### config.mk
export PLATFORM = ihp-sg13g2
export DESIGN_NAME = traffic_lamp_monitor
export DESIGN_NICKNAME = d
export VERILOG_FILES = /design/src/rtl/traffic_pkg.sv /design/src/rtl/traffic_flash_gen.sv /design/src/rtl/traffic_lamp_monitor.sv
export SDC_FILE = /design/constraint.sdc
export NUM_CORES = 1
export LEC_CHECK = 0
export BUFFER_PORTS_ARGS = -buffer_cell sg13g2_buf_2
export CORE_MARGIN = 18
export CORE_UTILIZATION = 35
export CTS_BUF_LIST = sg13g2_buf_4 sg13g2_buf_8 sg13g2_buf_16
export CTS_CLUSTER_DIAMETER = 120
export DETAILED_ROUTE_END_ITERATION = 12
export SLEW_MARGIN = 20
export SYNTH_ARGS = -nofsm -noshare
export SYNTH_HDL_FRONTEND = slang
export SYNTH_HIERARCHICAL = 1
export SYNTH_SLANG_ARGS = --single-unit
### constraint.sdc
create_clock -name i_clk -period 2 [get_ports i_clk]
set_clock_uncertainty 0.2 [all_clocks]
set_input_delay 0.4 -clock i_clk [delete_from_list [all_inputs] [get_ports i_clk]]
set_output_delay 0.4 -clock i_clk [all_outputs]
set_load 0.01 [all_outputs]
### src/rtl/traffic_pkg.sv
// traffic_pkg
// Shared encodings for the traffic lamp monitor slice.
//   - Lamp patterns are packed {red, yellow, green}; anything with more than
//     one bit set is a multi-lamp pattern and has no named encoding.
//   - Fault codes reported on o_fault_code.
//   - Monitor state encodings.
//   - Small pattern helpers shared by the monitor.
package traffic_pkg;

    localparam int FAULT_CODE_W = 3;

    // Lamp patterns, bit order {red, yellow, green}.
    localparam logic [2:0] PAT_OFF    = 3'b000;
    localparam logic [2:0] PAT_GREEN  = 3'b001;
    localparam logic [2:0] PAT_YELLOW = 3'b010;
    localparam logic [2:0] PAT_RED    = 3'b100;

    typedef enum logic [FAULT_CODE_W-1:0] {
        FAULT_NONE       = 3'd0,
        FAULT_MULTI      = 3'd1,
        FAULT_TRANSITION = 3'd2,
        FAULT_SHORT      = 3'd3,
        FAULT_LONG       = 3'd4,
        FAULT_DARK       = 3'd5
    } fault_code_e;

    typedef enum logic [1:0] {
        ST_IDLE  = 2'd0,
        ST_PASS  = 2'd1,
        ST_FAULT = 2'd2
    } mon_state_e;

    // True when two or more lamps are requested at once.
    function automatic logic is_multi(input logic [2:0] pat);
        return (pat[2] & pat[1]) | (pat[2] & pat[0]) | (pat[1] & pat[0]);
    endfunction

    // The only legal lamp-to-lamp steps: red->green->yellow->red.
    function automatic logic is_legal_step(input logic [2:0] old_pat,
                                           input logic [2:0] new_pat);
        return ((old_pat == PAT_RED)    && (new_pat == PAT_GREEN))  ||
               ((old_pat == PAT_GREEN)  && (new_pat == PAT_YELLOW)) ||
               ((old_pat == PAT_YELLOW) && (new_pat == PAT_RED));
    endfunction

endpackage

### src/rtl/traffic_flash_gen.sv
// traffic_flash_gen
// Fail-safe blink generator: FLASH_HALF cycles on, FLASH_HALF cycles off.
// o_blink is the lamp level for the cycle that follows the current clock
// edge, so the caller registers it directly into its lamp flop. The
// sequence restarts with blink=1 whenever i_run rises.
// Ports:
//   i_clk    clock
//   i_reset  synchronous active-high reset
//   i_run    high while the flash should run (next-cycle request)
//   o_blink  lamp level to register at this edge
module traffic_flash_gen #(
    parameter int FLASH_HALF = 4
) (
    input  logic i_clk,
    input  logic i_reset,
    input  logic i_run,
    output logic o_blink
);

    localparam int PERIOD = 2 * FLASH_HALF;
    localparam int POS_W  = (PERIOD > 1) ? $clog2(PERIOD) : 1;

    logic             run_q;
    logic [POS_W-1:0] pos_q;
    logic [POS_W-1:0] pos_next;

    // Position inside the on/off period for the coming cycle; a fresh run
    // starts at position 0, which is the first "on" cycle.
    always_comb begin
        // NOTE: every always_comb output gets a default first so no path
        // leaves it unassigned and no latch is inferred.
        pos_next = '0;
        if (run_q && (pos_q != POS_W'(PERIOD - 1))) begin
            pos_next = pos_q + 1'b1;
        end
        o_blink = i_run && (pos_next < POS_W'(FLASH_HALF));
    end

    // NOTE: state registers use non-blocking assignments so every flop
    // samples pre-edge values regardless of statement order.
    always_ff @(posedge i_clk) begin
        if (i_reset) begin
            run_q <= 1'b0;
            pos_q <= '0;
        end else if (i_run) begin
            run_q <= 1'b1;
            pos_q <= pos_next;
        end else begin
            run_q <= 1'b0;
            pos_q <= '0;
        end
    end

endmodule

### src/rtl/traffic_lamp_monitor.sv
// traffic_lamp_monitor
// Safety stage behind the traffic-light FSM. Checks the requested lamp
// stream for single-lamp patterns, red->green->yellow->red order and dwell
// bounds, and forwards legal lamps registered (one cycle latency). Any
// violation latches a fault code and forces flashing yellow until cleared.
// Ports:
//   i_clk, i_reset            clock, synchronous active-high reset
//   i_red/i_yellow/i_green    lamp requests from the FSM
//   i_clear_fault             pulse: leave FAULT, return to IDLE
//   o_red/o_yellow/o_green    registered lamp drives
//   o_fault                   high while in FAULT
//   o_fault_code              latched cause (traffic_pkg::fault_code_e)
//   o_phase_cnt               dwell count of the current input pattern
//   o_fault_count             FAULT entries, saturating at 255
module traffic_lamp_monitor
    import traffic_pkg::*;
#(
    parameter int RED_MIN    = 2,
    parameter int RED_MAX    = 16,
    parameter int GRN_MIN    = 2,
    parameter int GRN_MAX    = 16,
    parameter int YEL_MIN    = 2,
    parameter int YEL_MAX    = 8,
    parameter int FLASH_HALF = 4,
    parameter int DWELL_W    = 8
) (
    input  logic                    i_clk,
    input  logic                    i_reset,
    input  logic                    i_red,
    input  logic                    i_yellow,
    input  logic                    i_green,
    input  logic                    i_clear_fault,
    output logic                    o_red,
    output logic                    o_yellow,
    output logic                    o_green,
    output logic                    o_fault,
    output logic [FAULT_CODE_W-1:0] o_fault_code,
    output logic [DWELL_W-1:0]      o_phase_cnt,
    output logic [7:0]              o_fault_count
);

    localparam logic [DWELL_W-1:0] CNT_SAT = '1;

    function automatic logic [DWELL_W-1:0] min_of(input logic [2:0] pat);
        case (pat)
            PAT_RED:    return DWELL_W'(RED_MIN);
            PAT_GREEN:  return DWELL_W'(GRN_MIN);
            PAT_YELLOW: return DWELL_W'(YEL_MIN);
            default:    return '0;
        endcase
    endfunction

    function automatic logic [DWELL_W-1:0] max_of(input logic [2:0] pat);
        case (pat)
            PAT_RED:    return DWELL_W'(RED_MAX);
            PAT_GREEN:  return DWELL_W'(GRN_MAX);
            PAT_YELLOW: return DWELL_W'(YEL_MAX);
            default:    return CNT_SAT;
        endcase
    endfunction

    mon_state_e         state_q, state_next;
    fault_code_e        code_q, code_next;
    logic [2:0]         pattern;
    logic [2:0]         prev_q;
    logic [DWELL_W-1:0] cnt_q, cnt_next;
    logic               same;
    logic               first_q, first_next;   // in the resync phase after IDLE
    logic               entering_fault;
    logic               blink;

    assign o_fault_code = code_q;
    assign o_phase_cnt  = cnt_q;

    traffic_flash_gen #(
        .FLASH_HALF (FLASH_HALF)
    ) u_flash (
        .i_clk   (i_clk),
        .i_reset (i_reset),
        .i_run   (state_next == ST_FAULT),
        .o_blink (blink)
    );

    // Next-state, fault classification and dwell counter.
    always_comb begin
        pattern    = {i_red, i_yellow, i_green};
        same       = (pattern == prev_q);
        cnt_next   = DWELL_W'(1);
        state_next = state_q;
        code_next  = FAULT_NONE;
        first_next = first_q;

        if (same) begin
            cnt_next = (cnt_q == CNT_SAT) ? cnt_q : cnt_q + 1'b1;
        end

        case (state_q)
            ST_IDLE: begin
                // Whatever phase we land in is of unknown age: skip its MIN check.
                first_next = 1'b1;
                if (is_multi(pattern)) begin
                    state_next = ST_FAULT;
                    code_next  = FAULT_MULTI;
                end else if (pattern != PAT_OFF) begin
                    state_next = ST_PASS;
                end
            end
            ST_PASS: begin
                if (!same) begin
                    // Checks in priority order; the first that fires wins.
                    // A step to all-off is classified as dark, not as an
                    // illegal transition.
                    if (is_multi(pattern)) begin
                        code_next = FAULT_MULTI;
                    end else if ((pattern != PAT_OFF) && !is_legal_step(prev_q, pattern)) begin
                        code_next = FAULT_TRANSITION;
                    end else if (!first_q && (cnt_q < min_of(prev_q))) begin
                        code_next = FAULT_SHORT;
                    end else if (pattern == PAT_OFF) begin
                        code_next = FAULT_DARK;
                    end
                end else if (cnt_q >= max_of(prev_q)) begin
                    // Holding one more cycle would make the count MAX+1.
                    code_next = FAULT_LONG;
                end

                if (code_next != FAULT_NONE) begin
                    state_next = ST_FAULT;
                end else if (!same) begin
                    first_next = 1'b0;
                end
            end
            ST_FAULT: begin
                // Inputs are ignored here; only a clear leaves, and it
                // takes priority over anything on the lamp inputs.
                code_next = code_q;
                if (i_clear_fault) begin
                    state_next = ST_IDLE;
                    code_next  = FAULT_NONE;
                end
            end
            default: begin
                state_next = ST_IDLE;
            end
        endcase

        entering_fault = (state_q != ST_FAULT) && (state_next == ST_FAULT);
    end

    // Outputs are computed from the next state so that the lamps reflect
    // the inputs sampled at the same edge (one cycle latency).
    always_ff @(posedge i_clk) begin
        if (i_reset) begin
            state_q       <= ST_IDLE;
            code_q        <= FAULT_NONE;
            prev_q        <= PAT_OFF;
            cnt_q         <= '0;
            first_q       <= 1'b0;
            o_red         <= 1'b0;
            o_yellow      <= 1'b0;
            o_green       <= 1'b0;
            o_fault       <= 1'b0;
            o_fault_count <= '0;
        end else begin
            state_q  <= state_next;
            code_q   <= code_next;
            prev_q   <= pattern;
            cnt_q    <= cnt_next;
            first_q  <= first_next;
            o_red    <= (state_next == ST_PASS) && i_red;
            o_green  <= (state_next == ST_PASS) && i_green;
            o_yellow <= ((state_next == ST_PASS) && i_yellow) ||
                        ((state_next == ST_FAULT) && blink);
            o_fault  <= (state_next == ST_FAULT);
            if (entering_fault && (o_fault_count != 8'hFF)) begin
                o_fault_count <= o_fault_count + 8'd1;
            end
        end
    end

endmodule
==> results.ini, run 1 <==
[run_status]
status = completed

[placement]
io_buffers = 28
dp_hpwl_um = 5248
routabilityCongestion = 0.4622

[pwr]
total_leakage_power_nw = 368.3
comb_power_share = 0.118
irDropWorstVdd_mv = 2.275
totalPowerFinal_mw = 1.422
total_switching_power_uw = 281.8
cell_internal_power_dissipation_mw = 1.140
swShare = 0.1982
power.sequential.fraction = 0.655
relative_contribution_of_the_clock_network_to_total_power = 0.227
power_density_nw_per_um2 = 341.1

[finish]
drive_gt1_frac = 0.1619
layout_stage_area_growth_over_the_synthesis_result_pct = 16.47
nNetsFinal = 323
post_route_utilization = 0.4209
fill_cells = 648
highest_count_cells_in_the_layout_ignoring_fill_and_taps = sg13g2_dfrbpq_1 (32), sg13g2_tiehi (32), sg13g2_buf_2 (30), sg13g2_nor2_1 (27), sg13g2_nor3_1 (17)
antennaDiodeCount = 0

[floorplan]
die_y_um = 137.1
placeableCoreArea_um2 = 9907
initial_core_utilization = 0.3614
floorplan.rows = 26
floorplan.die_area_um2 = 18810
number_of_primary_i_o_pins = 29
tap-cell-count = 0
dieWidth_um = 137.1

[clock_tree]
cts_max_level = 3
max-clock-path-buffers = 2
cts_tree = done
cts.repair.resized = 0
hold_buffers = 0
clk_pin_slew_ns = 0.04
ctsRootBufferMaster = sg13g2_buf_4
clock_sink_count = 32
cts_buf_count = 9
clock_latency_at_the_later_pin_of_the_worst_skew_pair_ns = 0.23

[synthesis]
number_of_warnings_reported_in_the_yosys_synthesis_log = 4
synth_cells = 242
yosysSeqAreaShare = 0.4380
synth_area_um2 = 3580
postSynthAreaPerCell_um2 = 14.79
ys_ff_latch = 32
synth_cell_types = 35

[sta]
layout_min_cycle_time_ns = 1.768
setup_viol = 0
fin_crit_sh = 0.8839
fin_tns_setup_ns = 0
report.final.slew_viol_count = 0
max_slew_margin = 0.8854
max_freq_mhz = 565.7
timing_worst_slew_pin_value_ns = 0.2874
final-hold-violation-count = 0
pins_over_their_fanout_limit = 0
rsz0062_at_grt = no
hold_slack_ns = 0.09231

[critical_path]
slowest_delay_ns = 0.23
worst-endpoint-arrival_ns = 1.67
worst-endpoint-required_ns = 1.90
timing.critical_path.fanout_max = 5
worst_setup_path_end_kind = flip-flop
regToRegSetupSlack_ns = 0.23
crit_family = simple AND/OR/NAND/NOR gates
cp_cell_sequence = and4_2, nand4_1, o21ai_1, a21oi_2, nor3_2, buf_1, and4_1, nor4_2
cp.buffers_inverters = 1
timing.critical_path.slowest_stage_cell = sg13g2_dfrbpq_1
setup.worst_path.start_class = flip-flop
path_class = reg2reg

[global_route]
grt_antenna_before_repair = 0
grt_max_degree = 9
grt_first_pass_wirelength_um = 11090
vias_in_the_first_global_route = 1877
grt-ovfl-total = 0
globalRouteTotalUtil = 0.05242

[drt]
drtAntennaViolNets = 0
drt_pre_antenna_iters = 4
remaining_drc_errors = 0
drt_wl_cell_um = 21.34
routed-via-count = 1813
wl_um = 6723
drt-vias-per-instance = 5.756
initialDrtViolationCount = 155

[worst_hold_path]
timing.hold.worst.class = reg2reg

[run]
drv.max_cap_violation_count = 0

-- synth_stat cells --
cell type        number  share of area
sg13g2_a21o_1         1         0.0035
sg13g2_a21oi_1       10          0.025
sg13g2_a21oi_2        1         0.0041
sg13g2_a221oi_1       3          0.012
sg13g2_a22oi_1       15          0.045
sg13g2_and2_1        10          0.025
sg13g2_and2_2         1         0.0030
sg13g2_and4_1         1         0.0041
sg13g2_and4_2         1         0.0046
sg13g2_buf_1          6          0.012
sg13g2_buf_2          2         0.0051
sg13g2_buf_4          1         0.0041
sg13g2_buf_8          3          0.020
sg13g2_dfrbpq_1      32           0.44
sg13g2_inv_1         16          0.024
sg13g2_nand2_1       15          0.030
sg13g2_nand2_2        2         0.0061
sg13g2_nand2b_1       4          0.010
sg13g2_nand3_1       12          0.030
sg13g2_nand3b_1       2         0.0071
sg13g2_nand4_1        5          0.015
sg13g2_nor2_1        27          0.055
sg13g2_nor2b_1       13          0.033
sg13g2_nor2b_2        3          0.011
sg13g2_nor3_1        17          0.043
sg13g2_nor3_2         3          0.014
sg13g2_nor4_1         3         0.0091
sg13g2_nor4_2         1         0.0061
sg13g2_o21ai_1       15          0.038
sg13g2_or2_1          2         0.0051
sg13g2_or3_1          1         0.0035
sg13g2_or4_1          1         0.0041
sg13g2_tiehi          2         0.0041
sg13g2_xnor2_1        9          0.036
sg13g2_xor2_1         2         0.0081
-- kinds of logic after synthesis --
family / count (synthesis) / synth area share
AO/OA/AOI/OAI: 45 / 0.1286
flip-flops: 32 / 0.4380
XOR/XNOR: 11 / 0.04461
buffers and inverters: 28 / 0.06539
AND/OR/NAND/NOR: 124 / 0.3194
other: 2 / 0.004055
-- worst paths after layout --
kind                               start                            end  cells past startpoint
max          o_phase_cnt[2]$_SDFFE_PP0N_  o_fault_count[6]$_SDFFE_PP0P_                      8
max reg2reg  o_phase_cnt[2]$_SDFFE_PP0N_  o_fault_count[6]$_SDFFE_PP0P_                      8
min reg2reg     u_flash/run_q$_SDFF_PP0_    u_flash/pos_q[0]$_SDFF_PP0_                      2
min             u_flash/run_q$_SDFF_PP0_    u_flash/pos_q[0]$_SDFF_PP0_                      2
-- power groups by stage --
stage	clock [mW]	sequential, mW	combinational, mW
2_1_floorplan	0	0.937	0.119
3_3_place_gp	0	0.940	0.167
3_5_place_dp	0	0.941	0.167
4_1_cts	0.337	0.931	0.168
5_1_grt	0.368	0.934	0.191
6_report	0.323	0.931	0.168
-- through the flow --
step | instances | setup slack [ns] | area, um2
6_report | 315 | 0.2321 | 4169
3_3_place_gp | 304 | 0.2027 | 4024
5_1_grt | 315 | 0.05631 | 4169
4_1_cts | 313 | 0.1218 | 4155
2_1_floorplan | 272 | 0.3161 | 3798
3_5_place_dp | 304 | 0.1371 | 4024
-- layer usage --
layer	GRT usage	routed length [um]	vias up
Metal5	0	0	-
Metal4	0	121	0
Metal3	0.08376	3021	25
Metal2	0.1319	3580	814
Metal1	-	-	974
-- sequential cells by signal (all words and copies together) (netlist names) --
register,cells
o_yellow,1
u_flash/run_q,1
o_fault_count,8
o_red,1
state_q,1
first_q,1
u_flash/pos_q,3
o_fault,1
o_phase_cnt,8
o_fault_code,3
prev_q,3
o_green,1
-- tightest hold or removal path, stage by stage, from the launching register on --
cell and delay (ns):
sg13g2_dfrbpq_1 0.19, sg13g2_nand2_2 0.04, sg13g2_nor2_1 0.03
-- area by class of cell --
type                       instances  area [um2]  area share
tie                               32       232.2     0.05570
timing repair buffer              46       388.3     0.09312
clock buffer                       9       130.6     0.03133
sequential                        32        1568      0.3760
multi-input combinational        180        1764      0.4230
inverter                          16       87.09     0.02089
-- timing repair --
item | CTS | global route
setup buffers | 0 | 2
endpoints found under the hold margin | 0 | 0
setup endpoints to repair | 0 | 5
Power figures use the tool's default switching activity.
==> run 2, diff against run 1 <==
- CORE_MARGIN: 18 -> 20
- CORE_UTILIZATION: 35 -> 44
==> results.ini, run 2 (synthesis gave the netlist of run 1 again) <==
[clock_tree]
ctsRootBufferMaster = sg13g2_buf_4  ; unchanged
cts.repair.resized = 0  ; unchanged
cts_tree = done  ; unchanged
clock_sink_count = 32  ; unchanged
max-clock-path-buffers = 2  ; unchanged
cts_max_level = 3  ; unchanged
cts_buf_count = 9  ; unchanged
clk_pin_slew_ns = 0.04  ; about the same
clock_latency_at_the_later_pin_of_the_worst_skew_pair_ns = 0.22  ; was 0.23 ns

[sta]
rsz0062_at_grt = no  ; unchanged
hold_slack_ns = 0.08743  ; was 0.09231 ns
pins_over_their_fanout_limit = 0  ; unchanged
max_slew_margin = 0.8732  ; was 0.8854
layout_min_cycle_time_ns = 1.852  ; was 1.768 ns
fin_crit_sh = 0.9260  ; was 0.8839
timing_worst_slew_pin_value_ns = 0.3179  ; was 0.2874 ns
setup_viol = 0  ; unchanged
fin_tns_setup_ns = 0  ; unchanged
report.final.slew_viol_count = 0  ; unchanged
max_freq_mhz = 540.0  ; was 565.7 MHz
final-hold-violation-count = 0  ; unchanged

[finish]
drive_gt1_frac = 0.1629  ; was 0.1619
stdcell_area_um2 = 4155  ; was 4169 um2
layout_stage_area_growth_over_the_synthesis_result_pct = 16.07  ; was 16.47%
regArea_um2 = 1568  ; unchanged
antennaDiodeCount = 0  ; unchanged
post_route_utilization = 0.5324  ; was 0.4209
fill_cells = 463  ; was 648
multiInputGateArea_um2 = 1764  ; unchanged
final_cells = 313  ; was 315
nNetsFinal = 321  ; was 323
highest_count_cells_in_the_layout_ignoring_fill_and_taps = sg13g2_dfrbpq_1 (32), sg13g2_tiehi (32), sg13g2_buf_2 (30), sg13g2_nor2_1 (27), sg13g2_nor3_1 (17)  ; unchanged

[pwr]
irDropWorstVdd_mv = 2.069  ; was 2.275 mV
total_leakage_power_nw = 242.7  ; was 368.3 nW
power_density_nw_per_um2 = 338.9  ; was 341.1 nW/um2

[critical_path]
worst-endpoint-required_ns = 1.90  ; about the same
worst_setup_path_end_kind = flip-flop  ; unchanged
worst-endpoint-arrival_ns = 1.75  ; was 1.67 ns
timing.critical_path.fanout_max = 6  ; was 5
setup.worst_path.start_class = flip-flop  ; unchanged
path_class = reg2reg  ; unchanged

[floorplan]
dieWidth_um = 130.2  ; was 137.1 um
die_y_um = 130.2  ; was 137.1 um
floorplan.die_area_um2 = 16950  ; was 18810 um2
tap-cell-count = 0  ; unchanged
floorplan.rows = 23  ; was 26
number_of_primary_i_o_pins = 29  ; unchanged
placeableCoreArea_um2 = 7804  ; was 9907 um2
initial_core_utilization = 0.4587  ; was 0.3614

[drt]
metal2Wirelength_um = 3486  ; was 3580 um
remaining_drc_errors = 0  ; unchanged
wl_um = 6322  ; was 6723 um
drtAntennaViolNets = 0  ; unchanged
route.metal3.wl_um = 2714  ; was 3021 um
drt_wl_cell_um = 20.20  ; was 21.34 um
wl_metal4_um = 121  ; unchanged
routed-via-count = 1746  ; was 1813
drt-vias-per-instance = 5.578  ; was 5.756
drt_pre_antenna_iters = 4  ; unchanged
initialDrtViolationCount = 95  ; was 155

[run_status]
status = completed  ; unchanged

[global_route]
grt_antenna_before_repair = 0  ; unchanged
grt_max_degree = 9  ; unchanged
vias_in_the_first_global_route = 1786  ; was 1877
metal3_usage = 0.08185  ; was 0.08376
grt_first_pass_wirelength_um = 10320  ; was 11090 um
use_metal4 = 0  ; unchanged
globalRouteTotalUtil = 0.05404  ; was 0.05242
grt_util_metal2 = 0.1422  ; was 0.1319
grt_busiest_layer = Metal2  ; unchanged
grt-ovfl-total = 0  ; unchanged

[placement]
numPlacedInstances = 301  ; was 304
dp_hpwl_um = 4991  ; was 5248 um
placement.cell_area_um2 = 4003  ; was 4024 um2
routabilityCongestion = 0.4985  ; was 0.4622
io_buffers = 28  ; unchanged

[worst_hold_path]
timing.hold.worst.class = reg2reg  ; unchanged

[run]
drv.max_cap_violation_count = 0  ; unchanged

## run 2: cell count changes in the layout (fill, tap and decap cells not counted)
cell | previous run | this run
sg13g2_buf_1 | 16 | 14
## run 2: path summary, 6_finish.rpt
path                                                  start                            end  slack (ns)  cells after the start
worst max-delay path            o_phase_cnt[1]$_SDFFE_PP0N_  o_fault_count[6]$_SDFFE_PP0P_        0.15                      9
worst max register to register  o_phase_cnt[1]$_SDFFE_PP0N_  o_fault_count[6]$_SDFFE_PP0P_        0.15                      9
worst min-delay path               u_flash/run_q$_SDFF_PP0_    u_flash/pos_q[0]$_SDFF_PP0_        0.09                      2
worst min register to register     u_flash/run_q$_SDFF_PP0_    u_flash/pos_q[0]$_SDFF_PP0_        0.09                      2
## run 2: per-layer routing
metal,up-vias,share of wire
Metal1,969,-
Metal2,756,0.55
Metal3,21,0.43
Metal4,0,0.019
Metal5,-,0
## run 2: repair_timing
| item | CTS | global route |
|---|---|---|
| hold buffers | 0 | 0 |
| setup buffers | 0 | 3 |
| setup endpoints to repair | 0 | 1 |
## run 2: through the flow
step | power [mW] | worst slack, ns
after CTS | 1.424 | 0.1287
after global routing | 1.472 | 0.01241
after detailed placement | 1.106 | 0.1293
final | 1.408 | 0.1480
after global placement | 1.105 | 0.1567
after floorplan | 1.056 | 0.3161
## run 2: critical path, cell delays in order, from the launching register on
cell and delay [ns]:
sg13g2_dfrbpq_1 0.24, sg13g2_and4_2 0.22, sg13g2_nand4_1 0.13, sg13g2_o21ai_1 0.19, sg13g2_a21oi_2 0.11, sg13g2_nor3_2 0.16, sg13g2_buf_1 0.11, sg13g2_buf_1 0.13
sg13g2_and4_1 0.20, sg13g2_nor4_2 0.05
## run 2: where the power goes
| part | total, mW | switching, mW | internal [mW] |
|---|---|---|---|
| Clock | 0.310 | 0.146 | 0.164 |
| Sequential | 0.930 | 0.0218 | 0.908 |
| Combinational | 0.168 | 0.101 | 0.0677 |
## run 2: final cells by class
type                       count  area share
tie                           32     0.05590
multi-input combinational    180      0.4245
inverter                      16     0.02096
timing repair buffer          44     0.08996
sequential                    32      0.3773
clock buffer                   9     0.03144
==> run 3, diff against run 2 <==
- CORE_UTILIZATION: 44 -> 57
- PLACE_DENSITY: unset -> 0.8
==> results.ini, run 3 (synthesis gave the netlist of run 1 again) <==
[run_status]
status = completed  ; unchanged

[drt]
routed-via-count = 1772  ; was 1746
metal2Wirelength_um = 3356  ; was 3486 um
drtAntennaViolNets = 0  ; unchanged
initialDrtViolationCount = 82  ; was 95
drt_wl_cell_um = 20.18  ; was 20.20 um
wl_metal4_um = 233  ; was 121 um
route.metal3.wl_um = 2646  ; was 2714 um
wl_um = 6236  ; was 6322 um
drt_pre_antenna_iters = 4  ; unchanged
drt-vias-per-instance = 5.735  ; was 5.578
route.top_layer_used = Metal4  ; unchanged
remaining_drc_errors = 0  ; unchanged

[clock_tree]
cts_max_level = 3  ; unchanged
cts_tree = done  ; unchanged
post_cts.repair.setup_buffers = 0  ; unchanged
max-clock-path-buffers = 2  ; unchanged
hold_buffers = 0  ; unchanged
cts.repair.resized = 0  ; unchanged
cts_buf_count = 9  ; unchanged
ctsRootBufferMaster = sg13g2_buf_4  ; unchanged
clk_pin_slew_ns = 0.04  ; about the same
clock_latency_at_the_later_pin_of_the_worst_skew_pair_ns = 0.22  ; about the same
clock_sink_count = 32  ; unchanged

[critical_path]
worst-endpoint-arrival_ns = 1.69  ; was 1.75 ns
timing.critical_path.slowest_stage_cell = sg13g2_dfrbpq_1  ; unchanged
cp_cell_sequence = and4_2, nand4_1, o21ai_1, a21oi_2, nor3_2, buf_1, buf_1, nand2_1, nand3_1  ; was and4_2, nand4_1, o21ai_1, a21oi_2, nor3_2, buf_1, buf_1, and4_1, nor4_2
slowest_delay_ns = 0.24  ; about the same
worst_setup_path_end_kind = flip-flop  ; unchanged
startpoint_of_the_lowest_slack_register_to_register_path = o_phase_cnt[2]$_SDFFE_PP0N_  ; was o_phase_cnt[1]$_SDFFE_PP0N_
cp-startpoint = o_phase_cnt[2]$_SDFFE_PP0N_  ; was o_phase_cnt[1]$_SDFFE_PP0N_
setup.worst_path.start_class = flip-flop  ; unchanged
cp.buffers_inverters = 2  ; unchanged
timing.critical_path.fanout_max = 8  ; was 6
crit_family = simple AND/OR/NAND/NOR gates  ; unchanged
path_class = reg2reg  ; unchanged
worst-endpoint-required_ns = 1.90  ; about the same
cpMostUsedCell = sg13g2_buf_1  ; unchanged

[sta]
fin_crit_sh = 0.8973  ; was 0.9260
hold_slack_ns = 0.09009  ; was 0.08743 ns
pins_over_their_fanout_limit = 0  ; unchanged
fin_tns_setup_ns = 0  ; unchanged
layout_min_cycle_time_ns = 1.795  ; was 1.852 ns
rsz0062_at_grt = no  ; unchanged
max_freq_mhz = 557.2  ; was 540.0 MHz
max_slew_margin = 0.8720  ; was 0.8732
final-hold-violation-count = 0  ; unchanged
timing_worst_slew_pin_value_ns = 0.3210  ; was 0.3179 ns
setup_viol = 0  ; unchanged
report.final.slew_viol_count = 0  ; unchanged

[worst_hold_path]
timing.hold.worst.class = reg2reg  ; unchanged
worst_hold_startpoint = u_flash/run_q$_SDFF_PP0_  ; unchanged

[finish]
antennaDiodeCount = 0  ; unchanged
stdcell_area_um2 = 4124  ; was 4155 um2
drive_gt1_frac = 0.1618  ; was 0.1629
layout_stage_area_growth_over_the_synthesis_result_pct = 15.21  ; was 16.07%
highest_count_cells_in_the_layout_ignoring_fill_and_taps = sg13g2_dfrbpq_1 (32), sg13g2_tiehi (32), sg13g2_buf_2 (29), sg13g2_nor2_1 (27), sg13g2_nor3_1 (17)  ; was sg13g2_dfrbpq_1 (32), sg13g2_tiehi (32), sg13g2_buf_2 (30), sg13g2_nor2_1 (27), sg13g2_nor3_1 (17)
nNetsFinal = 317  ; was 321

[placement]
io_buffers = 28  ; unchanged
dp_hpwl_um = 4905  ; was 4991 um
placement.cell_area_um2 = 3993  ; was 4003 um2
routabilityCongestion = 0.4899  ; was 0.4985

[global_route]
globalRouteTotalUtil = 0.06527  ; was 0.05404
grt-ovfl-total = 0  ; unchanged
vias_in_the_first_global_route = 1768  ; was 1786
grt_antenna_before_repair = 0  ; unchanged
grt_max_degree = 9  ; unchanged
grt_first_pass_wirelength_um = 10380  ; was 10320 um

[pwr]
total_leakage_power_nw = 133.8  ; was 242.7 nW
cell_internal_power_dissipation_mw = 1.137  ; was 1.140 mW
total_switching_power_uw = 274.9  ; was 268.2 uW
swShare = 0.1947  ; was 0.1905
power.sequential.fraction = 0.658  ; was 0.660
comb_power_share = 0.115  ; was 0.120
irDropWorstVdd_mv = 2.935  ; was 2.069 mV
power_density_nw_per_um2 = 342.4  ; was 338.9 nW/um2
relative_contribution_of_the_clock_network_to_total_power = 0.227  ; was 0.220

[floorplan]
number_of_primary_i_o_pins = 29  ; unchanged
tap-cell-count = 0  ; unchanged
die_y_um = 119.3  ; was 130.2 um
placeableCoreArea_um2 = 5951  ; was 7804 um2
floorplan.die_area_um2 = 14220  ; was 16950 um2
floorplan.rows = 20  ; was 23
initial_core_utilization = 0.6015  ; was 0.4587
dieWidth_um = 119.3  ; was 130.2 um

[run]
drv.max_cap_violation_count = 0  ; unchanged

==> run 3: worst register-to-register path, stage by stage, from the launching register on <==
cell and delay (ns):
sg13g2_dfrbpq_1 0.24, sg13g2_and4_2 0.23, sg13g2_nand4_1 0.14, sg13g2_o21ai_1 0.20, sg13g2_a21oi_2 0.11, sg13g2_nor3_2 0.13, sg13g2_buf_1 0.18, sg13g2_buf_1 0.14
sg13g2_nand2_1 0.07, sg13g2_nand3_1 0.05
==> run 3: worst paths after layout <==
kind | depth (start not counted) | endpoint | slack [ns]
worst max-delay path | 9 | o_fault_count[1]$_SDFFE_PP0P_ | 0.21
worst min-delay path | 2 | u_flash/pos_q[2]$_SDFF_PP0_ | 0.09
worst max register to register | 9 | o_fault_count[1]$_SDFFE_PP0P_ | 0.21
worst min register to register | 2 | u_flash/pos_q[2]$_SDFF_PP0_ | 0.09
==> run 3: through the flow <==
step | power [mW] | worst slack (ns) | utilization | instances
detailed placement | 1.100 | 0.1812 | 0.6710 | 300
CTS | 1.420 | 0.1963 | 0.6930 | 309
finish | 1.412 | 0.2055 | 0.6930 | 309
global placement | 1.098 | 0.2313 | 0.6710 | 300
floorplan | 1.056 | 0.3161 | - | 272
global route | 1.469 | 0.07725 | 0.6930 | 309
==> run 3: final cells by class <==
class / count / area, um2
multi-input combinational: 180 / 1764
tie: 32 / 232.2
timing repair buffer: 40 / 342.9
fill: 294 / 1827
sequential: 32 / 1568
clock buffer: 9 / 130.6
inverter: 16 / 87.09
==> run 3: routing by layer <==
metal   vias up  GRT usage
Metal1      968          -
Metal2      763     0.1735
Metal3       41    0.09754
Metal4        0          0
Metal5        -          0
==> run 3: power groups by stage <==
stage | Combinational (mW) | Sequential, mW | Clock (mW)
2_1_floorplan | 0.119 | 0.937 | 0
3_3_place_gp | 0.160 | 0.938 | 0
3_5_place_dp | 0.162 | 0.939 | 0
4_1_cts | 0.162 | 0.929 | 0.328
5_1_grt | 0.183 | 0.932 | 0.354
6_report | 0.163 | 0.929 | 0.320
